This design was run with modified .lib files in place of the original ASAP7 PDK's. Gate delays, capacitances and power were changed (see the excerpt below), so these are not the results of the original ASAP7. The PDK's .lef, .gds and wire RC files are unchanged.

## src/rtl/uartprobe_pkg.sv

```systemverilog
// Shared uartprobe definitions: command codes, command classes, arbiter states.
// Used by the probe, the request arbiter and its command-class decoder.
package uartprobe_pkg;

  localparam logic [5:0] CMD_RD0_LO = 6'h02;
  localparam logic [5:0] CMD_RD0_HI = 6'h09;
  localparam logic [5:0] CMD_WR0_LO = 6'h0A;
  localparam logic [5:0] CMD_WR0_HI = 6'h0D;
  localparam logic [5:0] CMD_RD1_LO = 6'h0E;
  localparam logic [5:0] CMD_RD1_HI = 6'h11;
  localparam logic [5:0] CMD_WR1_LO = 6'h12;
  localparam logic [5:0] CMD_WR1_HI = 6'h15;
  localparam logic [5:0] CMD_RD2_LO = 6'h16;
  localparam logic [5:0] CMD_RD2_HI = 6'h19;
  localparam logic [5:0] CMD_WR2_LO = 6'h1A;
  localparam logic [5:0] CMD_WR2_HI = 6'h1D;
  localparam logic [5:0] CMD_RD3    = 6'h1E;
  localparam logic [5:0] CMD_WR3    = 6'h1F;
  localparam logic [5:0] CMD_RD4    = 6'h20;
  localparam logic [5:0] CMD_WR4    = 6'h21;

  typedef enum logic [1:0] {
    CLS_NONE  = 2'd0,
    CLS_READ  = 2'd1,
    CLS_WRITE = 2'd2
  } cls_e;

  typedef enum logic [2:0] {
    ARB_IDLE = 3'd0,
    ARB_CMD  = 3'd1,
    ARB_DATA = 3'd2,
    ARB_RESP = 3'd3,
    ARB_DONE = 3'd4
  } arb_state_e;

  function automatic logic in_rng(
    input logic [5:0] v,
    input logic [5:0] lo,
    input logic [5:0] hi
  );
    return (v >= lo) && (v <= hi);
  endfunction

endpackage

```

## src/rtl/uartprobe_cmd_class.sv

```systemverilog
// Combinational 6-bit command -> class decoder.
// Mirrors the probe's own decode so the arbiter knows how many bytes follow.
module uartprobe_cmd_class
  import uartprobe_pkg::*;
(
  input  logic [5:0] cmd,
  output cls_e       cls
);

  logic is_rd;
  logic is_wr;

  always_comb begin
    is_rd = in_rng(cmd, CMD_RD0_LO, CMD_RD0_HI)
          | in_rng(cmd, CMD_RD1_LO, CMD_RD1_HI)
          | in_rng(cmd, CMD_RD2_LO, CMD_RD2_HI)
          | (cmd == CMD_RD3)
          | (cmd == CMD_RD4);
    is_wr = in_rng(cmd, CMD_WR0_LO, CMD_WR0_HI)
          | in_rng(cmd, CMD_WR1_LO, CMD_WR1_HI)
          | in_rng(cmd, CMD_WR2_LO, CMD_WR2_HI)
          | (cmd == CMD_WR3)
          | (cmd == CMD_WR4);
    cls = CLS_NONE;
    unique case (1'b1)
      is_rd:   cls = CLS_READ;
      is_wr:   cls = CLS_WRITE;
      default: cls = CLS_NONE;
    endcase
  end

endmodule

```

## src/rtl/uartprobe_arb.sv

```systemverilog
// Two-requester, per-command round-robin arbiter for the uartprobe byte port.
// Define UARTPROBE_ARB_STATS_EN to add saturating per-requester counters.
module uartprobe_arb
  import uartprobe_pkg::*;
#(
  parameter logic        LAST_ON_RESET = 1'b1,
  parameter int unsigned STAT_W        = 16
) (
  input  logic              clk,
  input  logic              m_areset,
  input  logic              s0_rx_valid,
  input  logic [7:0]        s0_rx_data,
  output logic              s0_rx_ready,
  output logic              s0_tx_valid,
  output logic [7:0]        s0_tx_data,
  input  logic              s0_tx_ready,
  input  logic              s1_rx_valid,
  input  logic [7:0]        s1_rx_data,
  output logic              s1_rx_ready,
  output logic              s1_tx_valid,
  output logic [7:0]        s1_tx_data,
  input  logic              s1_tx_ready,
  output logic              m_rx_valid,
  output logic [7:0]        m_rx_data,
  input  logic              m_rx_ready,
  input  logic              m_tx_valid,
  input  logic [7:0]        m_tx_data,
  output logic              m_tx_ready,
  output logic [1:0]        grant
`ifdef UARTPROBE_ARB_STATS_EN
  ,
  output logic [STAT_W-1:0] stat0,
  output logic [STAT_W-1:0] stat1
`endif
);

  arb_state_e state_q, state_d;
  logic [1:0] grant_q, grant_d;
  logic       last_q, last_d;
  cls_e       cls;
  logic       fwd;
  logic       rsp;
  logic       rx_xfer;
  logic       tx_xfer;

  uartprobe_cmd_class u_cls (
    .cmd (m_rx_data[5:0]),
    .cls (cls)
  );

  assign fwd     = (state_q == ARB_CMD) || (state_q == ARB_DATA);
  assign rsp     = (state_q == ARB_RESP);
  assign rx_xfer = m_rx_valid & m_rx_ready;
  assign tx_xfer = m_tx_valid & m_tx_ready;

  always_ff @(posedge clk) begin
    if (m_areset) begin
      state_q <= ARB_IDLE;
      grant_q <= 2'b00;
      last_q  <= LAST_ON_RESET;
    end else begin
      state_q <= state_d;
      grant_q <= grant_d;
      last_q  <= last_d;
    end
  end

  always_comb begin
    state_d = state_q;
    grant_d = grant_q;
    last_d  = last_q;
    unique case (state_q)
      ARB_IDLE: begin
        if (s0_rx_valid || s1_rx_valid) begin
          state_d = ARB_CMD;
          // On a tie the requester that did not go last wins.
          if (s0_rx_valid && s1_rx_valid)
            grant_d = last_q ? 2'b01 : 2'b10;
          else
            grant_d = s0_rx_valid ? 2'b01 : 2'b10;
        end
      end
      ARB_CMD: begin
        if (rx_xfer) begin
          unique case (cls)
            CLS_READ:  state_d = ARB_RESP;
            CLS_WRITE: state_d = ARB_DATA;
            default:   state_d = ARB_DONE;
          endcase
        end
      end
      ARB_DATA: if (rx_xfer) state_d = ARB_DONE;
      ARB_RESP: if (tx_xfer) state_d = ARB_DONE;
      ARB_DONE: begin
        last_d  = grant_q[1];
        grant_d = 2'b00;
        state_d = ARB_IDLE;
      end
      default: begin
        grant_d = 2'b00;
        state_d = ARB_IDLE;
      end
    endcase
  end

  always_comb begin
    s0_rx_ready = 1'b0;
    s0_tx_valid = 1'b0;
    s0_tx_data  = 8'h00;
    s1_rx_ready = 1'b0;
    s1_tx_valid = 1'b0;
    s1_tx_data  = 8'h00;
    m_rx_valid  = 1'b0;
    m_rx_data   = 8'h00;
    m_tx_ready  = 1'b0;
    grant       = grant_q;
    if (fwd && grant_q[0]) begin
      m_rx_valid  = s0_rx_valid;
      m_rx_data   = s0_rx_data;
      s0_rx_ready = m_rx_ready;
    end
    if (fwd && grant_q[1]) begin
      m_rx_valid  = s1_rx_valid;
      m_rx_data   = s1_rx_data;
      s1_rx_ready = m_rx_ready;
    end
    if (rsp && grant_q[0]) begin
      s0_tx_valid = m_tx_valid;
      s0_tx_data  = m_tx_data;
      m_tx_ready  = s0_tx_ready;
    end
    if (rsp && grant_q[1]) begin
      s1_tx_valid = m_tx_valid;
      s1_tx_data  = m_tx_data;
      m_tx_ready  = s1_tx_ready;
    end
  end

`ifdef UARTPROBE_ARB_STATS_EN
  logic [STAT_W-1:0] stat0_q, stat0_d;
  logic [STAT_W-1:0] stat1_q, stat1_d;

  always_ff @(posedge clk) begin
    if (m_areset) begin
      stat0_q <= '0;
      stat1_q <= '0;
    end else begin
      stat0_q <= stat0_d;
      stat1_q <= stat1_d;
    end
  end

  always_comb begin
    stat0_d = stat0_q;
    stat1_d = stat1_q;
    if (state_q == ARB_DONE && grant_q[0] && stat0_q != '1)
      stat0_d = stat0_q + STAT_W'(1);
    if (state_q == ARB_DONE && grant_q[1] && stat1_q != '1)
      stat1_d = stat1_q + STAT_W'(1);
  end

  assign stat0 = stat0_q;
  assign stat1 = stat1_q;
`endif

endmodule

```

## config.mk

```make
export PLATFORM = asap7
export DESIGN_NAME = uartprobe_arb
export DESIGN_NICKNAME = d
export VERILOG_FILES = /design/src/rtl/uartprobe_pkg.sv /design/src/rtl/uartprobe_cmd_class.sv /design/src/rtl/uartprobe_arb.sv
export SDC_FILE = /design/constraint.sdc
export NUM_CORES = 1
export LEC_CHECK = 0
export BC_NLDM_LIB_FILES = /design/modified/asap7sc7p5t_AO_RVT_FF_nldm_211120.lib /design/modified/asap7sc7p5t_INVBUF_RVT_FF_nldm_220122.lib /design/modified/asap7sc7p5t_OA_RVT_FF_nldm_211120.lib /design/modified/asap7sc7p5t_SIMPLE_RVT_FF_nldm_211120.lib /design/modified/asap7sc7p5t_SEQ_RVT_FF_nldm_220123.lib
export BUFFER_PORTS_ARGS = -buffer_cell BUFx2_ASAP7_75t_R
export CORE_UTILIZATION = 47
export CORNER = BC
export CTS_BUF_LIST = BUFx4_ASAP7_75t_R BUFx8_ASAP7_75t_R
export CTS_CLUSTER_SIZE = 20
export DETAILED_ROUTE_END_ITERATION = 8
export HOLD_SLACK_MARGIN = 5.0
export PLACE_DENSITY = 0.88
export SETUP_SLACK_MARGIN = 15.0
export SLEW_MARGIN = 0
export SYNTH_ARGS = -nofsm -noshare
export SYNTH_HDL_FRONTEND = slang
export SYNTH_SLANG_ARGS = --single-unit
```

## constraint.sdc

```tcl
# times in ps, capacitances in fF
create_clock -name clk -period 445 [get_ports clk]
set_input_delay 66.75 -clock clk [delete_from_list [all_inputs] [get_ports clk]]
set_output_delay 66.75 -clock clk [all_outputs]
set_load 5 [all_outputs]
```

## asap7_excerpts/config.mk

```make
# From asap7/config.mk (excerpt)
# The design's config.mk overrides what is set with ?=.
export DONT_USE_CELLS          = *x1p*_ASAP7* *xp*_ASAP7*
export DONT_USE_CELLS          += SDF* ICG*
export MIN_ROUTING_LAYER       ?= M2
export MIN_CLK_ROUTING_LAYER   ?= M4
export MAX_ROUTING_LAYER       ?= M7
```

## asap7_excerpts/tech.lef

```lef
# From asap7/lef/asap7_tech_1x_201209.lef (excerpt)
LAYER M1
  TYPE ROUTING ;
  DIRECTION VERTICAL ;
  PITCH 0.036 ;
  WIDTH 0.018 ;
END M1
LAYER M2
  TYPE ROUTING ;
  DIRECTION HORIZONTAL ;
  WIDTH 0.018 ;
  PITCH 0.045 0.036 ;
END M2
LAYER M3
  TYPE ROUTING ;
  DIRECTION VERTICAL ;
  PITCH 0.036 ;
  WIDTH 0.018 ;
END M3
LAYER M4
  TYPE ROUTING ;
  DIRECTION HORIZONTAL ;
  PITCH 0.048 ;
  WIDTH 0.024 ;
END M4
LAYER M5
  TYPE ROUTING ;
  DIRECTION VERTICAL ;
  PITCH 0.048 ;
  WIDTH 0.024 ;
END M5
LAYER M6
  TYPE ROUTING ;
  DIRECTION HORIZONTAL ;
  PITCH 0.064 ;
  WIDTH 0.032 ;
END M6
LAYER M7
  TYPE ROUTING ;
  DIRECTION VERTICAL ;
  PITCH 0.064 ;
  WIDTH 0.032 ;
  TYPE ROUTING ;
  DIRECTION VERTICAL ;
END M7
# From asap7/lef/asap7sc7p5t_28_R_1x_220121a.lef (excerpt)
SITE asap7sc7p5t
  CLASS CORE ;
  SIZE 0.054 BY 0.270 ;
END asap7sc7p5t
```

## asap7_excerpts/setRC.tcl

```tcl
# From asap7/setRC.tcl (excerpt)
# kohm/um and fF/um, for estimates until the routed wires are extracted.
set_layer_rc -layer M2 -resistance 4.62311E-02 -capacitance 1.84542E-01
set_layer_rc -layer M3 -resistance 3.63251E-02 -capacitance 1.53955E-01
set_layer_rc -layer M4 -resistance 2.03083E-02 -capacitance 1.89434E-01
set_layer_rc -layer M5 -resistance 1.93005E-02 -capacitance 1.71593E-01
set_layer_rc -layer M6 -resistance 1.18619E-02 -capacitance 1.76146E-01
set_layer_rc -layer M7 -resistance 1.25311E-02 -capacitance 1.47030E-01
set_wire_rc -signal -resistance 3.23151E-02 -capacitance 1.73323E-01
set_wire_rc -clock -resistance 5.13971E-02 -capacitance 1.44549E-01
```

## asap7_excerpts/modified/cells.lib

```liberty
/* Modified .lib (not the original ASAP7 values) */
/* Excerpt of the modified library that the flow read. Cells: for some kinds of gate, the type with
   the most instances after synthesis (run 1). Some cells of the worst setup path after synthesis
   (run 1) are included. Some of that path's arcs have their delay table, with only the index points
   near the path's slews and loads. Of an arc's conditions, only those that set its delay on the
   path are kept. Further tables are examples, with their first few index points only. All files
   have the units and conditions of the first. Everything else is left out. */
/* /design/modified/asap7sc7p5t_AO_RVT_FF_nldm_211120.lib (modified) */
library (asap7sc7p5t_AO_RVT_FF_nldm_211120) {
  delay_model : table_lookup;
  capacitive_load_unit (1,ff);
  leakage_power_unit : "1pW";
  time_unit : "1ps";
  voltage_unit : "1V";
  nom_voltage : 0.77;
  lu_table_template (delay_template_7x7_x1) {
    variable_1 : input_net_transition;
    variable_2 : total_output_net_capacitance;
  }
  power_lut_template (power_template_7x7_x1) {
    variable_1 : input_transition_time;
    variable_2 : total_output_net_capacitance;
  }
  cell (AO32x1_ASAP7_75t_R) {
    area : 0.11664;
    pin (Y) {
      direction : output;
      function : "(A1 * A2 * A3) + (B1 * B2)";
      max_capacitance : 46.08;
      timing () {
        related_pin : "B1";
        timing_sense : positive_unate;
        timing_type : combinational;
        when : "(A1 * A2 * !A3 * B2)";
        cell_rise (delay_template_7x7_x1) {
          index_1 ("5, 10, 20");
          index_2 ("0.72, 1.44, 2.88");
          values ( \
            "20.7045, 24.124, 29.8324", \
            "22.5375, 25.9499, 31.6641", \
            "25.8197, 29.2259, 34.9357" \
          );
        }
      }
    }
    pin (A1) {
      direction : input;
      capacitance : 0.444746;
      rise_capacitance : 0.440826;
      fall_capacitance : 0.444746;
    }
    pin (A2) {
      direction : input;
      capacitance : 0.37579;
      rise_capacitance : 0.37579;
      fall_capacitance : 0.37311;
    }
    pin (A3) {
      direction : input;
      capacitance : 0.413958;
      rise_capacitance : 0.413958;
      fall_capacitance : 0.411066;
    }
    pin (B1) {
      direction : input;
      capacitance : 0.388727;
      rise_capacitance : 0.388127;
      fall_capacitance : 0.388727;
    }
    pin (B2) {
      direction : input;
      capacitance : 0.354471;
      rise_capacitance : 0.354471;
      fall_capacitance : 0.350364;
    }
  }
  cell (AOI22x1_ASAP7_75t_R) {
    area : 0.1458;
    leakage_power () {
      value : 196.325;
    }
    pin (Y) {
      direction : output;
      function : "(!A1 * !B1) + (!A1 * !B2) + (!A2 * !B1) + (!A2 * !B2)";
      max_capacitance : 46.08;
      internal_power () {
        related_pin : "B2";
        when : "(!A1 * !A2 * B1)";
        rise_power (power_template_7x7_x1) {
          index_1 ("5, 10");
          index_2 ("0.72, 1.44, 2.88");
          values ( \
            "0.547769, 0.554728, 0.561693", \
            "0.536779, 0.543937, 0.551938" \
          );
        }
      }
    }
    pin (A1) {
      direction : input;
      capacitance : 0.959128;
      rise_capacitance : 0.959128;
      fall_capacitance : 0.945536;
    }
    pin (A2) {
      direction : input;
      capacitance : 1.06797;
      rise_capacitance : 1.06797;
      fall_capacitance : 1.06762;
    }
    pin (B1) {
      direction : input;
      capacitance : 0.882552;
      rise_capacitance : 0.881968;
      fall_capacitance : 0.882552;
    }
    pin (B2) {
      direction : input;
      capacitance : 0.998848;
      rise_capacitance : 0.98716;
      fall_capacitance : 0.998848;
    }
  }
}
/* /design/modified/asap7sc7p5t_INVBUF_RVT_FF_nldm_220122.lib (modified) */
library (asap7sc7p5t_INVBUF_RVT_FF_nldm_211120) {
  lu_table_template (delay_template_7x7_x1) {
    variable_1 : input_net_transition;
    variable_2 : total_output_net_capacitance;
  }
  cell (BUFx6f_ASAP7_75t_R) {
    area : 0.1458;
    leakage_power () {
      value : 360.083;
    }
    pin (Y) {
      direction : output;
      function : "A";
      max_capacitance : 184.32;
      timing () {
        related_pin : "A";
        timing_sense : positive_unate;
        timing_type : combinational;
        cell_rise (delay_template_7x7_x1) {
          index_1 ("5, 10, 20, 40");
          index_2 ("5.76, 11.52");
          values ( \
            "21.6355, 26.5705", \
            "24.2681, 29.1603", \
            "28.5602, 33.4735", \
            "34.4756, 39.5121" \
          );
        }
      }
    }
    pin (A) {
      direction : input;
      capacitance : 1.3065;
      rise_capacitance : 1.3065;
      fall_capacitance : 1.30303;
    }
  }
  cell (INVx1_ASAP7_75t_R) {
    area : 0.04374;
    leakage_power () {
      value : 27.0714;
    }
    pin (Y) {
      direction : output;
      function : "!A";
      max_capacitance : 46.08;
    }
    pin (A) {
      direction : input;
      capacitance : 0.50595;
      rise_capacitance : 0.505922;
      fall_capacitance : 0.50595;
    }
  }
  cell (INVx5_ASAP7_75t_R) {
    area : 0.10206;
    pin (Y) {
      direction : output;
      function : "!A";
      max_capacitance : 184.32;
      timing () {
        related_pin : "A";
        timing_sense : negative_unate;
        timing_type : combinational;
        cell_fall (delay_template_7x7_x1) {
          index_1 ("10, 20, 40");
          index_2 ("2.88, 5.76");
          values ( \
            "5.82205, 7.80754", \
            "7.25699, 9.9216", \
            "9.02067, 12.5909" \
          );
        }
      }
    }
    pin (A) {
      direction : input;
      capacitance : 2.38903;
      rise_capacitance : 2.38903;
      fall_capacitance : 2.38438;
    }
  }
}
/* /design/modified/asap7sc7p5t_OA_RVT_FF_nldm_211120.lib (modified) */
library (asap7sc7p5t_OA_RVT_FF_nldm_211120) {
  lu_table_template (delay_template_7x7_x1) {
    variable_1 : input_net_transition;
    variable_2 : total_output_net_capacitance;
  }
  cell (OA21x2_ASAP7_75t_R) {
    area : 0.10206;
    leakage_power () {
      value : 95.8983;
    }
    pin (Y) {
      direction : output;
      function : "(A1 * B) + (A2 * B)";
      max_capacitance : 92.16;
      timing () {
        related_pin : "A1";
        timing_sense : positive_unate;
        timing_type : combinational;
        cell_fall (delay_template_7x7_x1) {
          index_1 ("10, 20, 40");
          index_2 ("1.44, 2.88");
          values ( \
            "29.4306, 33.4738", \
            "33.0152, 37.0458", \
            "38.6814, 42.8429" \
          );
        }
      }
    }
    pin (A1) {
      direction : input;
      capacitance : 0.562705;
      rise_capacitance : 0.555209;
      fall_capacitance : 0.562705;
    }
    pin (A2) {
      direction : input;
      capacitance : 0.590126;
      rise_capacitance : 0.590126;
      fall_capacitance : 0.590063;
    }
    pin (B) {
      direction : input;
      capacitance : 0.579052;
      rise_capacitance : 0.579052;
      fall_capacitance : 0.572619;
    }
  }
}
/* /design/modified/asap7sc7p5t_SIMPLE_RVT_FF_nldm_211120.lib (modified) */
library (asap7sc7p5t_SIMPLE_RVT_FF_nldm_250407) {
  lu_table_template (delay_template_7x7) {
    variable_1 : input_net_transition;
    variable_2 : total_output_net_capacitance;
  }
  power_lut_template (power_template_7x7) {
    variable_1 : input_transition_time;
    variable_2 : total_output_net_capacitance;
  }
  cell (AND2x2_ASAP7_75t_R) {
    area : 0.08748;
    cell_leakage_power : 106.926;
    leakage_power () {
      value : 106.926;
    }
    pin (Y) {
      direction : output;
      function : "(A * B)";
      max_capacitance : 92.16;
      internal_power () {
        related_pin : "B";
        rise_power (power_template_7x7) {
          index_1 ("5, 10, 20");
          index_2 ("1.44, 2.88, 5.76");
          values ( \
            "0.594798, 0.614661, 0.633779", \
            "0.585804, 0.603166, 0.624218", \
            "0.574486, 0.585224, 0.607774" \
          );
        }
      }
    }
    pin (A) {
      direction : input;
      capacitance : 0.588148;
      rise_capacitance : 0.588148;
      fall_capacitance : 0.576405;
    }
    pin (B) {
      direction : input;
      capacitance : 0.600091;
      rise_capacitance : 0.599185;
      fall_capacitance : 0.600091;
    }
  }
  cell (AND5x1_ASAP7_75t_R) {
    area : 0.11664;
    pin (Y) {
      direction : output;
      function : "(A * B * C * D * E)";
      max_capacitance : 368.64;
      timing () {
        related_pin : "D";
        timing_sense : positive_unate;
        timing_type : combinational;
        cell_fall (delay_template_7x7) {
          index_1 ("5, 10");
          index_2 ("5.76, 11.52");
          values ( \
            "28.7876, 42.4931", \
            "30.5186, 44.2326" \
          );
        }
      }
    }
    pin (A) {
      direction : input;
      capacitance : 0.588412;
      rise_capacitance : 0.586471;
      fall_capacitance : 0.588412;
    }
    pin (B) {
      direction : input;
      capacitance : 0.541881;
      rise_capacitance : 0.541881;
      fall_capacitance : 0.531344;
    }
    pin (C) {
      direction : input;
      capacitance : 0.540411;
      rise_capacitance : 0.540411;
      fall_capacitance : 0.528936;
    }
    pin (D) {
      direction : input;
      capacitance : 0.540076;
      rise_capacitance : 0.540076;
      fall_capacitance : 0.527972;
    }
    pin (E) {
      direction : input;
      capacitance : 0.582821;
      rise_capacitance : 0.582821;
      fall_capacitance : 0.569813;
    }
  }
  cell (MAJx2_ASAP7_75t_R) {
    area : 0.13122;
    cell_leakage_power : 119.145;
    leakage_power () {
      value : 119.145;
    }
    pin (Y) {
      direction : output;
      function : "(A * B) + (A * C) + (B * C)";
      max_capacitance : 92.16;
      timing () {
        related_pin : "A";
        timing_sense : positive_unate;
        timing_type : combinational;
        cell_rise (delay_template_7x7) {
          index_1 ("5, 10");
          index_2 ("1.44, 2.88, 5.76");
          values ( \
            "29.6401, 34.2258, 42.0706", \
            "32.2161, 36.7948, 44.6205" \
          );
        }
      }
    }
    pin (A) {
      direction : input;
      capacitance : 0.587479;
      rise_capacitance : 0.587479;
      fall_capacitance : 0.587207;
    }
    pin (B) {
      direction : input;
      capacitance : 1.11312;
      rise_capacitance : 1.10329;
      fall_capacitance : 1.11312;
    }
    pin (C) {
      direction : input;
      capacitance : 0.958583;
      rise_capacitance : 0.956314;
      fall_capacitance : 0.958583;
    }
  }
  cell (NAND2x1_ASAP7_75t_R) {
    area : 0.08748;
    cell_leakage_power : 94.1994;
    leakage_power () {
      value : 94.1994;
    }
    pin (Y) {
      direction : output;
      function : "(!A) + (!B)";
      max_capacitance : 46.08;
      timing () {
        related_pin : "A";
        timing_sense : negative_unate;
        timing_type : combinational;
        cell_rise (delay_template_7x7) {
          index_1 ("5, 10, 20");
          index_2 ("0.72, 1.44");
          values ( \
            "13.6487, 17.1727", \
            "16.5334, 20.0784", \
            "21.638, 25.856" \
          );
        }
      }
    }
    pin (A) {
      direction : input;
      capacitance : 0.949502;
      rise_capacitance : 0.949502;
      fall_capacitance : 0.919873;
    }
    pin (B) {
      direction : input;
      capacitance : 0.950884;
      rise_capacitance : 0.949467;
      fall_capacitance : 0.950884;
    }
  }
  cell (NOR2x1_ASAP7_75t_R) {
    area : 0.08748;
    cell_leakage_power : 48.1665;
    leakage_power () {
      value : 48.1665;
    }
    pin (Y) {
      direction : output;
      function : "(!A * !B)";
      max_capacitance : 46.08;
      timing () {
        related_pin : "A";
        timing_sense : negative_unate;
        timing_type : combinational;
        cell_rise (delay_template_7x7) {
          index_1 ("5, 10");
          index_2 ("0.72, 1.44");
          values ( \
            "7.2763, 9.30214", \
            "8.58328, 10.6738" \
          );
        }
      }
    }
    pin (A) {
      direction : input;
      capacitance : 1.19838;
      rise_capacitance : 1.15803;
      fall_capacitance : 1.19838;
    }
    pin (B) {
      direction : input;
      capacitance : 1.21461;
      rise_capacitance : 1.21461;
      fall_capacitance : 1.21245;
    }
  }
  cell (OR3x1_ASAP7_75t_R) {
    area : 0.08748;
    cell_leakage_power : 85.1838;
    leakage_power () {
      value : 85.1838;
    }
    pin (Y) {
      direction : output;
      function : "(A) + (B) + (C)";
      max_capacitance : 46.08;
    }
    pin (A) {
      direction : input;
      capacitance : 0.496808;
      rise_capacitance : 0.496808;
      fall_capacitance : 0.495875;
    }
    pin (B) {
      direction : input;
      capacitance : 0.466022;
      rise_capacitance : 0.45711;
      fall_capacitance : 0.466022;
    }
    pin (C) {
      direction : input;
      capacitance : 0.491164;
      rise_capacitance : 0.481204;
      fall_capacitance : 0.491164;
    }
  }
  cell (OR4x1_ASAP7_75t_R) {
    area : 0.10206;
    pin (Y) {
      direction : output;
      function : "(A) + (B) + (C) + (D)";
      max_capacitance : 46.08;
      timing () {
        related_pin : "D";
        timing_sense : positive_unate;
        timing_type : combinational;
        cell_fall (delay_template_7x7) {
          index_1 ("5, 10");
          index_2 ("0.72, 1.44");
          values ( \
            "30.5729, 34.0261", \
            "31.5269, 34.9776" \
          );
        }
      }
    }
    pin (A) {
      direction : input;
      capacitance : 0.499267;
      rise_capacitance : 0.499267;
      fall_capacitance : 0.498089;
    }
    pin (B) {
      direction : input;
      capacitance : 0.46637;
      rise_capacitance : 0.457629;
      fall_capacitance : 0.46637;
    }
    pin (C) {
      direction : input;
      capacitance : 0.465374;
      rise_capacitance : 0.455746;
      fall_capacitance : 0.465374;
    }
    pin (D) {
      direction : input;
      capacitance : 0.479137;
      rise_capacitance : 0.468669;
      fall_capacitance : 0.479137;
    }
  }
  cell (XNOR2x1_ASAP7_75t_R) {
    area : 0.17496;
    cell_leakage_power : 181.383;
    leakage_power () {
      value : 181.383;
    }
    pin (Y) {
      direction : output;
      function : "(A * B) + (!A * !B)";
      max_capacitance : 46.08;
    }
    pin (A) {
      direction : input;
      capacitance : 1.52991;
      rise_capacitance : 1.48929;
      fall_capacitance : 1.52991;
    }
    pin (B) {
      direction : input;
      capacitance : 1.54631;
      rise_capacitance : 1.5333;
      fall_capacitance : 1.54631;
    }
  }
  cell (XOR2x1_ASAP7_75t_R) {
    area : 0.17496;
    pin (Y) {
      direction : output;
      function : "(A * !B) + (!A * B)";
      max_capacitance : 46.08;
      timing () {
        related_pin : "A";
        timing_sense : positive_unate;
        timing_type : combinational;
        when : "!B";
        cell_rise (delay_template_7x7) {
          index_1 ("5, 10, 20, 40");
          index_2 ("0.72, 1.44, 2.88");
          values ( \
            "21.6646, 25.1837, 31.8028", \
            "24.2175, 27.7113, 34.3048", \
            "28.2977, 31.7894, 38.3711", \
            "33.788, 37.252, 43.7666" \
          );
        }
      }
    }
    pin (A) {
      direction : input;
      capacitance : 1.54741;
      rise_capacitance : 1.54741;
      fall_capacitance : 1.53581;
    }
    pin (B) {
      direction : input;
      capacitance : 1.5442;
      rise_capacitance : 1.5442;
      fall_capacitance : 1.48832;
    }
  }
}
/* /design/modified/asap7sc7p5t_SEQ_RVT_FF_nldm_220123.lib (modified) */
library (asap7sc7p5t_SEQ_RVT_FF_nldm_220123) {
  lu_table_template (delay_template_7x7) {
    variable_1 : input_net_transition;
    variable_2 : total_output_net_capacitance;
  }
  power_lut_template (passive_power_template_7x1) {
    variable_1 : input_transition_time;
  }
  cell (DFFHQNx1_ASAP7_75t_R) {
    area : 0.2916;
    leakage_power () {
      value : 253.173;
    }
    pin (QN) {
      direction : output;
      function : "IQN";
      max_capacitance : 46.08;
      timing () {
        related_pin : "CLK";
        timing_sense : non_unate;
        timing_type : rising_edge;
        cell_rise (delay_template_7x7) {
          index_1 ("5, 10");
          index_2 ("0.72, 1.44");
          values ( \
            "33.7549, 37.0862", \
            "35.3278, 38.6193" \
          );
        }
      }
    }
    pin (CLK) {
      direction : input;
      capacitance : 0.52201;
      rise_capacitance : 0.517449;
      fall_capacitance : 0.52201;
      internal_power () {
        when : "(!D * !QN)";
        fall_power (passive_power_template_7x1) {
          index_1 ("5, 10, 20");
          values ( \
            "0.59125, 0.586477, 0.58223" \
          );
        }
      }
    }
    pin (D) {
      direction : input;
      capacitance : 0.62135;
      rise_capacitance : 0.62135;
      fall_capacitance : 0.619256;
    }
    ff (IQN,IQNN) {
      clocked_on : "CLK";
      next_state : "!D";
    }
  }
}
```

# results with the modified .lib
# Use of the excerpt's cells after synthesis (run 1)
# synth_cells_by_type
lib_cell,count,area_um2
AND2x2,24,2.100
INVx1,9,0.394
DFFHQNx1,6,1.750
AOI22x1,5,0.729
NOR2x1,5,0.437
BUFx6f,4,0.583
OA21x2,4,0.408
AO32x1,3,0.350
OR3x1,3,0.262
NAND2x1,2,0.175
XNOR2x1,1,0.175
XOR2x1,1,0.175
MAJx2,1,0.131
AND5x1,1,0.117
INVx5,1,0.102
OR4x1,1,0.102
types not in the excerpt (14),34,3.383
total,105,11.372

# Slew, load and delay along the worst setup path after synthesis (run 1)
# OpenSTA, ideal clock, no wires.
# synth_launch
kind,register to register
launch_clk_at_ps,0.0
# synth_path_arcs
lib_cell,pins,edges,in_slew_ps,fanout,load_fF,arc_delay_ps
DFFHQNx1,CLK to QN,rise to rise,0.0,1,1.31,34.9
BUFx6f,A to Y,rise to rise,16.5,8,5.91,27.2
XOR2x1,A to Y,rise to rise,15.9,3,1.92,32.4
AND4x2,D to Y,rise to rise,30.9,1,1.31,29.1
BUFx6f,A to Y,rise to rise,12.0,8,6.50,25.8
AO32x1,B1 to Y,rise to rise,16.7,1,1.31,27.5
BUFx6f,A to Y,rise to rise,16.5,4,9.18,30.0
INVx5,A to Y,rise to fall,21.4,2,2.06,6.6
AND5x1,D to Y,fall to fall,7.7,1,0.48,17.1
OR4x1,D to Y,fall to fall,5.9,1,0.56,30.0
OA21x2,A1 to Y,fall to fall,10.9,1,0.62,27.5
# synth_path_end
arrival_time_ps,288.0
required_time_ps,434.1
setup_slack_ps,146.1

# results with the modified .lib
==> flow_metrics.py, run 1 <==
metrics = {
    "run_status": {
        "status": "finished clean",
    },
    "global_routing": {
        "track_usage_pct": 8.22,
        "grt_start_max_net_pins": 10,
        "grt.overflow.total": 0,
        "grt_pass1_wl_um": 515,
        "first_global_vias": 1207,
    },
    "die": {
        "fp.dieArea_um2": 47.9,
        "coreArea_um2": 22.3,
        "pin_count": 64,
        "start_util_pct": 51.0,
        "rows": 17,
        "die_x_um": 6.92,
        "die-height_um": 6.92,
    },
    "power_and_ir_drop": {
        "ir_drop_mv": 4.06,
        "power_density_nw_per_um2": 10800,
        "p_leak_nw": 14.7,
        "power.total_mw": 0.177,
    },
    "hold_path": {
        "hold_depth": 2,
        "hold_class": "in -> reg",
        "hold_start": "m_areset",
        "holdPathEnd": "state_q[1]$_SDFFE_PP0P_",
    },
    "detailed_routing": {
        "drc_errors": 0,
        "vias": 1165,
        "drtIter0Drc": 46,
        "ant_nets": 0,
        "wl_um": 316,
        "vias_per_cell": 5.88,
        "routedWlPerCell_um": 1.60,
        "dr.pass1.iters": 3,
    },
    "cts": {
        "clk_latency_ps": 59,
        "cts_hold_buf": 0,
        "cts_resized": 0,
        "cts_setup_buffers": 0,
        "cts_made_buffers": 3,
        "cts.sinks": 6,
        "clock_path_buffers": 2,
        "htreeDepth": 1,
        "cts.clk_slew.worst_paths_ps": 14,
        "cts_root_buf": "BUFx4",
        "cts_tree": "done",
    },
    "placement": {
        "dp_slack_ps": 152,
        "place_area_um2": 16.1,
        "hpwl_um": 288,
        "place.gp.congestion": 0.540,
        "portBuffers": 63,
    },
    "final_layout": {
        "diodes": 0,
        "syn_to_final_growth_pct": 44.6,
        "finalInstanceArea_um2": 16.4,
        "fin_nets": 198,
        "mostFrequentLayoutCells": "BUFx2 (63), AND2x2 (24), INVx1 (9), AND3x1 (9), DFFHQNx1 (6)",
        "mostFrequentLayoutCell": "BUFx2",
        "drive_above_1_share_pct": 66.5,
        "nFillCells": 140,
    },
    "sta": {
        "finalCriticalPeriod_ps": 357,
        "hold_viol": 0,
        "whs_ps": 26.3,
        "slew_headroom_pct": 84.8,
        "rsz0062_at_grt": "no",
        "worst_clock_skew_ps": 1.03,
        "max_slew.worst_pin.slew_ps": 48.6,
        "setup_viol_count_final": 0,
        "post-route-period-util_pct": 80.3,
        "tns_ps": 0,
        "fmax_mhz": 2800,
        "slew_violations": 0,
        "fin_ws_ps": 87.7,
    },
    "critical_path": {
        "startpoint_type": "flop",
        "slowest_delay_ps": 56,
        "slowest_stage": "DFFHQNx1",
        "crit_path_cell_trace": "XOR2x1, AND4x2, AO32x1, BUFx2",
        "reg2regPathDepth": 7,
        "critPathKind": "reg -> out",
        "ff2ff_setup_slack_ps": 169,
        "cp.required_ps": 378,
        "cp_max_fo": 8,
        "cp_num_buf_inv": 1,
        "worst_setup_path_end_kind": "primary output",
        "startpoint": "state_q[1]$_SDFFE_PP0P_",
        "arrival_ps": 291,
        "r2r-start": "state_q[0]$_SDFFE_PP0P_",
        "r2r-end": "state_q[0]$_SDFFE_PP0P_",
        "crit_family": "flip-flops",
    },
    "logic_synthesis": {
        "synth_area_um2": 11.4,
        "syn_inst": 105,
        "netlist.area_leader.share_pct": 18.5,
        "ys_seq_area_share_pct": 15.4,
        "ys_seq_elements": 6,
        "netlist_top_cells_area": "AND2x2 (18%), DFFHQNx1 (15%), AND3x1 (6.9%)",
        "syn-num-nets": 137,
        "synth.yosys.warnings": 1,
        "ys_types": 30,
        "yosys.area.top_type": "AND2x2",
        "synth.avg_cell_area_um2": 0.108,
    },
    "flow_run": {
        "cap_violations": 0,
    },
}
-- metal layers --
metal	vias up	global-route usage, %	routed length (um)
M4	43	4.80	39
M5	0	4.64	27
M3	92	17.0	153
M6	0	0	0
M2	553	13.8	95
M7	-	0	0
M1	477	-	-
-- report_power, final --
part / internal [mW] / switching, mW
sequential: 0.0256 / 0.0114
clock: 0.0137 / 0.00787
combinational: 0.0553 / 0.0629
-- cells in the mapped netlist --
cell	instances
AND2x2	24
AND3x1	9
AND4x1	1
AND4x2	2
AND5x1	1
AO21x1	3
AO221x2	1
AO32x1	3
AOI211x1	1
AOI221x1	1
AOI22x1	5
BUFx2	2
BUFx3	1
BUFx6f	4
DFFHQNx1	6
INVx1	9
INVx2	5
INVx5	1
MAJx2	1
NAND2x1	2
NOR2x1	5
OA211x2	3
OA21x2	4
OA22x2	1
OAI21x1	3
OR2x2	1
OR3x1	3
OR4x1	1
XNOR2x1	1
XOR2x1	1
-- cell families after synthesis --
family	synth area share, %
adders and majority gates	1.15
xor gates and xnor gates	3.08
buffers and inverters	14.1
DFF	15.4
AOI/OAI and AO/OA	27.6
and+or+nand+nor	38.7
-- layout make-up --
| cell class | instances | area (um^2) | share of cell area [%] |
|---|---|---|---|
| Multi-Input combinational cell | 77 | 8.02 | 48.8 |
| Inverter | 15 | 0.787 | 4.79 |
| Tap cell | 34 | 0.991 | 6.03 |
| Clock buffer | 3 | 0.306 | 1.86 |
| Sequential cell | 6 | 1.75 | 10.6 |
| Timing Repair Buffer | 63 | 4.59 | 27.9 |
-- sequential cells by signal (all words and copies together) (netlist names) --
register and count:
grant 2, last_q 1, state_q 3
-- metrics by stage --
| stage | utilization (%) | std cells |
|---|---|---|
| 2_1_floorplan | - | 105 |
| 3_3_place_gp | 72.4 | 195 |
| 3_5_place_dp | 72.4 | 195 |
| 4_1_cts | 73.7 | 198 |
| 5_1_grt | 73.7 | 198 |
| 6_report | 73.7 | 198 |
-- worst max-delay path by stage --
stage	end	slack, ps	depth (start not counted)
6_report	m_rx_data[5]	88	4
5_1_grt	m_rx_data[5]	81	4
4_1_cts	m_rx_data[5]	87	4
3_5_place_dp	m_rx_data[5]	152	4
3_3_place_gp	m_rx_data[5]	153	4
2_1_floorplan	state_q[0]$_SDFFE_PP0P_	146	10
Note: power is estimated with default switching activity, not from simulation.
==> run 2: changes to the inputs <==
CORE_UTILIZATION = 44   (was 47)
PLACE_DENSITY = 0.84   (was 0.88)
clock period = 360 ps   (was 445 ps; I/O delays follow)
# results with the modified .lib
==> run 2 against run 1 <==
Power is 24% higher. Register-to-register slack got worse by 79 ps. Largest cell class unchanged. Clock skew is 0.15 ps higher. Non-clock buffer count unchanged. Critical path type unchanged. Clock power rose by 19%. Sequential share of layout area increased by 0.11 points. Utilization decreased by 5.9 points. Count of clock-buffer cells in the layout did not move. Via count grew 2.0%. Final area is 0.62% higher. Combinational power up 25%. Sequential cell count is the same.
==> flow_metrics.py, run 2 (same netlist as run 1, synthesis figures left out) <==
metrics = {
    "critical_path": {
        "critPathKind": "reg -> out",
        "arrival_ps": 279,
        "cp.required_ps": 306,
        "slowest_stage": "DFFHQNx2",
        "crit_path_cell_trace": "XOR2x1, AND4x2, AO32x2, BUFx2",
        "ff2ff_setup_slack_ps": 90,
        "crit_family": "flip-flops",
        "worst_setup_path_end_kind": "primary output",
        "slowest_delay_ps": 53,
        "startpoint_type": "flop",
        "cp_max_fo": 8,
        "cp_num_buf_inv": 1,
    },
    "sta": {
        "post-route-period-util_pct": 92.4,
        "worst_clock_skew_ps": 1.18,
        "rsz0062_at_grt": "no",
        "slew_headroom_pct": 85.0,
        "fin_ws_ps": 27.4,
        "fmax_mhz": 3010,
        "finalCriticalPeriod_ps": 333,
        "slew_violations": 0,
        "max_slew.worst_pin.slew_ps": 48.1,
        "hold_viol": 0,
        "setup_viol_count_final": 0,
        "tns_ps": 0,
    },
    "cts": {
        "cts_tree": "done",
        "cts_root_buf": "BUFx4",
        "cts.sinks": 6,
        "cts.clk_slew.worst_paths_ps": 14,
        "clock_path_buffers": 2,
        "cts_made_buffers": 3,
        "clk_latency_ps": 59,
        "htreeDepth": 1,
    },
    "detailed_routing": {
        "drc_errors": 0,
        "vias_per_cell": 5.94,
        "vias": 1188,
        "wl_um": 310,
        "ant_nets": 0,
        "dr.pass1.iters": 2,
        "drtIter0Drc": 33,
        "routedWlPerCell_um": 1.55,
    },
    "final_layout": {
        "diodes": 0,
        "nFillCells": 138,
        "drive_above_1_share_pct": 68.3,
        "fin_nets": 198,
        "ff_latch_area_um2": 1.78,
        "top_register": "state_q",
        "largest_reg_flops": 3,
        "mostFrequentLayoutCells": "BUFx2 (63), AND2x2 (24), INVx1 (9), AND3x1 (9)",
        "multi_input_comb_area_um2": 8.03,
        "mostFrequentLayoutCell": "BUFx2",
        "syn_to_final_growth_pct": 45.5,
    },
    "die": {
        "die-height_um": 7.08,
        "rows": 18,
        "pin_count": 64,
        "coreArea_um2": 24.4,
        "die_x_um": 7.08,
        "fp.dieArea_um2": 50.2,
        "start_util_pct": 46.6,
    },
    "global_routing": {
        "grt_pass1_wl_um": 499,
        "grt_start_max_net_pins": 10,
        "grt.overflow.total": 0,
        "track_usage_pct": 7.84,
        "first_global_vias": 1176,
    },
    "power_and_ir_drop": {
        "ir_drop_mv": 4.09,
        "power_density_nw_per_um2": 13200,
        "p_leak_nw": 14.9,
        "power.total_mw": 0.219,
    },
    "flow_run": {
        "cap_violations": 0,
    },
    "placement": {
        "place.gp.congestion": 0.542,
        "hpwl_um": 269,
        "portBuffers": 63,
        "dp_slack_ps": 77.6,
    },
    "hold_path": {
        "hold_class": "in -> reg",
    },
    "run_status": {
        "status": "finished clean",
    },
}
run 2: changes by cell type in the layout (fill, tap and decap cells not counted):
cell | before | now
AO32x1 | 3 | 2
AO32x2 | 0 | 1
DFFHQNx1 | 6 | 4
DFFHQNx2 | 0 | 2
run 2: stage by stage:
step	cells	util [%]	area, um^2	hold slack [ps]
6_report	200	67.8	16.5	15.4
5_1_grt	200	67.8	16.5	13.3
3_5_place_dp	197	66.4	16.2	56.6
4_1_cts	200	67.7	16.5	13.0
3_3_place_gp	197	66.4	16.2	56.3
2_1_floorplan	105	-	11.4	50.7
run 2: metal layers:
metal	wire length, um	GRT usage (%)	up-vias
M5	14	3.33	0
M7	0	0	-
M4	52	5.34	25
M2	115	16.1	578
M3	126	14.1	108
M6	0	0	0
M1	-	-	477
run 2: repair_timing:
item                       in CTS  in global routing
hold buffers                    0                  0
setup endpoints to repair       1                  1
setup buffers                   0                  0
gates cloned                    0                  0
gates resized for setup         1                  2
hold endpoints to repair        0                  0
run 2: cell type report:
type                    instances  area share, %
inverters                      15           4.76
clock buffers                   3           1.85
multi-input cells              77           48.5
flip-flops and latches          6           10.7
well taps                      36           6.34
repair buffers                 63           27.8
run 2: worst paths after layout:
path	cells after the start	start	to
setup / recovery	4	state_q[1]$_SDFFE_PP0P_	m_rx_data[5]
hold / removal	2	m_areset	state_q[1]$_SDFFE_PP0P_
setup reg to reg	7	state_q[0]$_SDFFE_PP0P_	state_q[0]$_SDFFE_PP0P_
hold reg to reg	2	last_q$_SDFFE_PP1P_	last_q$_SDFFE_PP1P_
run 2: worst register-to-register path: stages (launching register included):
cell      delay (ps)
DFFHQNx2          54
XOR2x1            43
AND3x1            31
AOI22x1           30
MAJx2             46
AOI211x1          22
NOR2x1            11
OA21x2            27
run 2: power by group:
group | leakage, nW | internal [mW] | switching [mW]
Sequential | 1.71 | 0.0323 | 0.0140
Combinational | 12.9 | 0.0685 | 0.0785
Clock | 0.315 | 0.0169 | 0.00892
==> run 3: changes to the inputs <==
CELL_PAD_IN_SITES_DETAIL_PLACEMENT = 2   (was not set)
CELL_PAD_IN_SITES_GLOBAL_PLACEMENT = 2   (was not set)
CORE_UTILIZATION = 23   (was 44)
PLACE_DENSITY = not set   (was 0.84)
PLACE_DENSITY_LB_ADDON = 0.1   (was not set)
# results with the modified .lib
==> run 3 against run 2 <==
Non-clock buffer count stayed put. Critical path depth unchanged. Fmax decreased by 0.22%. Largest power group unchanged. Register-to-register slack about the same.
==> flow_metrics.py, run 3 (same netlist as run 1, synthesis figures left out) <==
metrics = {
    "final_layout": {
        "drive_above_1_share_pct": 68.3,
        "finalInstanceArea_um2": 17.0,
        "instances_no_fill": 214,
        "diodes": 0,
        "final_core_util_pct": 36.1,
        "nFillCells": 318,
        "largest_reg_flops": 3,
        "top_register": "state_q",
        "fin_nets": 198,
        "mostFrequentLayoutCell": "BUFx2",
        "mostFrequentLayoutCells": "BUFx2 (63), AND2x2 (24), INVx1 (9), AND3x1 (9)",
        "syn_to_final_growth_pct": 49.1,
    },
    "global_routing": {
        "track_usage_pct": 5.81,
        "grt_start_max_net_pins": 10,
        "grt.overflow.total": 0,
        "first_global_vias": 1303,
        "grt_pass1_wl_um": 595,
    },
    "sta": {
        "slew_violations": 0,
        "setup_viol_count_final": 0,
        "max_slew.worst_pin.slew_ps": 50.4,
        "worst_clock_skew_ps": 1.42,
        "finalCriticalPeriod_ps": 333,
        "slew_headroom_pct": 84.3,
        "fmax_mhz": 3000,
        "post-route-period-util_pct": 92.6,
        "tns_ps": 0,
        "rsz0062_at_grt": "no",
        "hold_viol": 0,
    },
    "detailed_routing": {
        "drtIter0Drc": 21,
        "wl_m3_um": 167,
        "routedWlPerCell_um": 1.75,
        "vias": 1167,
        "dr.pass1.iters": 3,
        "wl_m4_um": 44,
        "m2_length_um": 124,
        "wl_um": 375,
        "ant_nets": 0,
        "vias_per_cell": 5.45,
        "drc_errors": 0,
    },
    "critical_path": {
        "startpoint_type": "flop",
        "arrival_ps": 279,
        "crit_path_cell_trace": "XOR2x1, AND4x2, AO32x2, BUFx2",
        "cp_num_buf_inv": 1,
        "critPathKind": "reg -> out",
        "crit_family": "flip-flops",
        "cp.required_ps": 306,
        "slowest_stage": "DFFHQNx2",
        "worst_setup_path_end_kind": "primary output",
        "cp_max_fo": 8,
        "slowest_delay_ps": 53,
    },
    "power_and_ir_drop": {
        "power.total_mw": 0.220,
        "ir_drop_mv": 1.58,
        "power_density_nw_per_um2": 13000,
        "p_leak_nw": 14.9,
    },
    "cts": {
        "cts_tree": "done",
        "cts.clk_slew.worst_paths_ps": 14,
        "cts_root_buf": "BUFx4",
        "clock_path_buffers": 2,
        "clk_latency_ps": 59,
        "cts_made_buffers": 3,
        "cts_hold_buf": 0,
        "htreeDepth": 1,
        "cts.sinks": 6,
        "cts_setup_buffers": 0,
    },
    "die": {
        "coreArea_um2": 47.0,
        "fp.dieArea_um2": 81.6,
        "die_x_um": 9.03,
        "rows": 25,
        "pin_count": 64,
        "die-height_um": 9.03,
        "start_util_pct": 24.2,
    },
    "run_status": {
        "status": "finished clean",
    },
    "placement": {
        "place.gp.congestion": 0.547,
        "place_area_um2": 16.6,
        "dp.cells": 211,
        "hpwl_um": 335,
        "portBuffers": 63,
    },
    "hold_path": {
        "hold_class": "in -> reg",
    },
    "flow_run": {
        "cap_violations": 0,
    },
}
run 3: routing by layer:
| metal | GRT usage [%] | part of all wire, % |
|---|---|---|
| M5 | 2.62 | 10 |
| M7 | 0 | 0 |
| M6 | 0 | 0 |
| M2 | 10.1 | 33 |
| M4 | 3.85 | 12 |
| M3 | 11.9 | 45 |
run 3: final cells by class:
type | instances | area, um^2 | share of cell area, %
clock buffers | 3 | 0.306 | 1.81
inverters | 15 | 0.787 | 4.64
multi-input cells | 77 | 8.03 | 47.4
flip-flops and latches | 6 | 1.78 | 10.5
well taps | 50 | 1.46 | 8.60
repair buffers | 63 | 4.59 | 27.1
run 3: what timing repair did:
action / CTS / global route
hold endpoints to repair: 0 / 0
setup endpoints to repair: 1 / 1
gates cloned: 0 / 0
gates resized for setup: 1 / 2
run 3: report_power, final:
group,internal [mW],switching (mW)
clock,0.0169,0.00908
combinational,0.0685,0.0787
sequential,0.0323,0.0147
run 3: final timing paths:
| check | cells past startpoint | slack, ps | endpoint | from |
|---|---|---|---|---|
| max | 4 | 27 | m_rx_data[5] | state_q[1]$_SDFFE_PP0P_ |
| min | 2 | 16 | state_q[1]$_SDFFE_PP0P_ | m_areset |
| max reg2reg | 7 | 90 | state_q[2]$_SDFFE_PP0P_ | state_q[0]$_SDFFE_PP0P_ |
| min reg2reg | 2 | 59 | last_q$_SDFFE_PP1P_ | last_q$_SDFFE_PP1P_ |
run 3: through the flow:
stage,worst slack (ps),hold slack [ps]
after floorplan,61.1,50.7
after global placement,79.1,56.8
after detailed placement,76.7,57.8
after CTS,20.1,14.3
after global routing,19.8,16.0
final,26.7,16.5
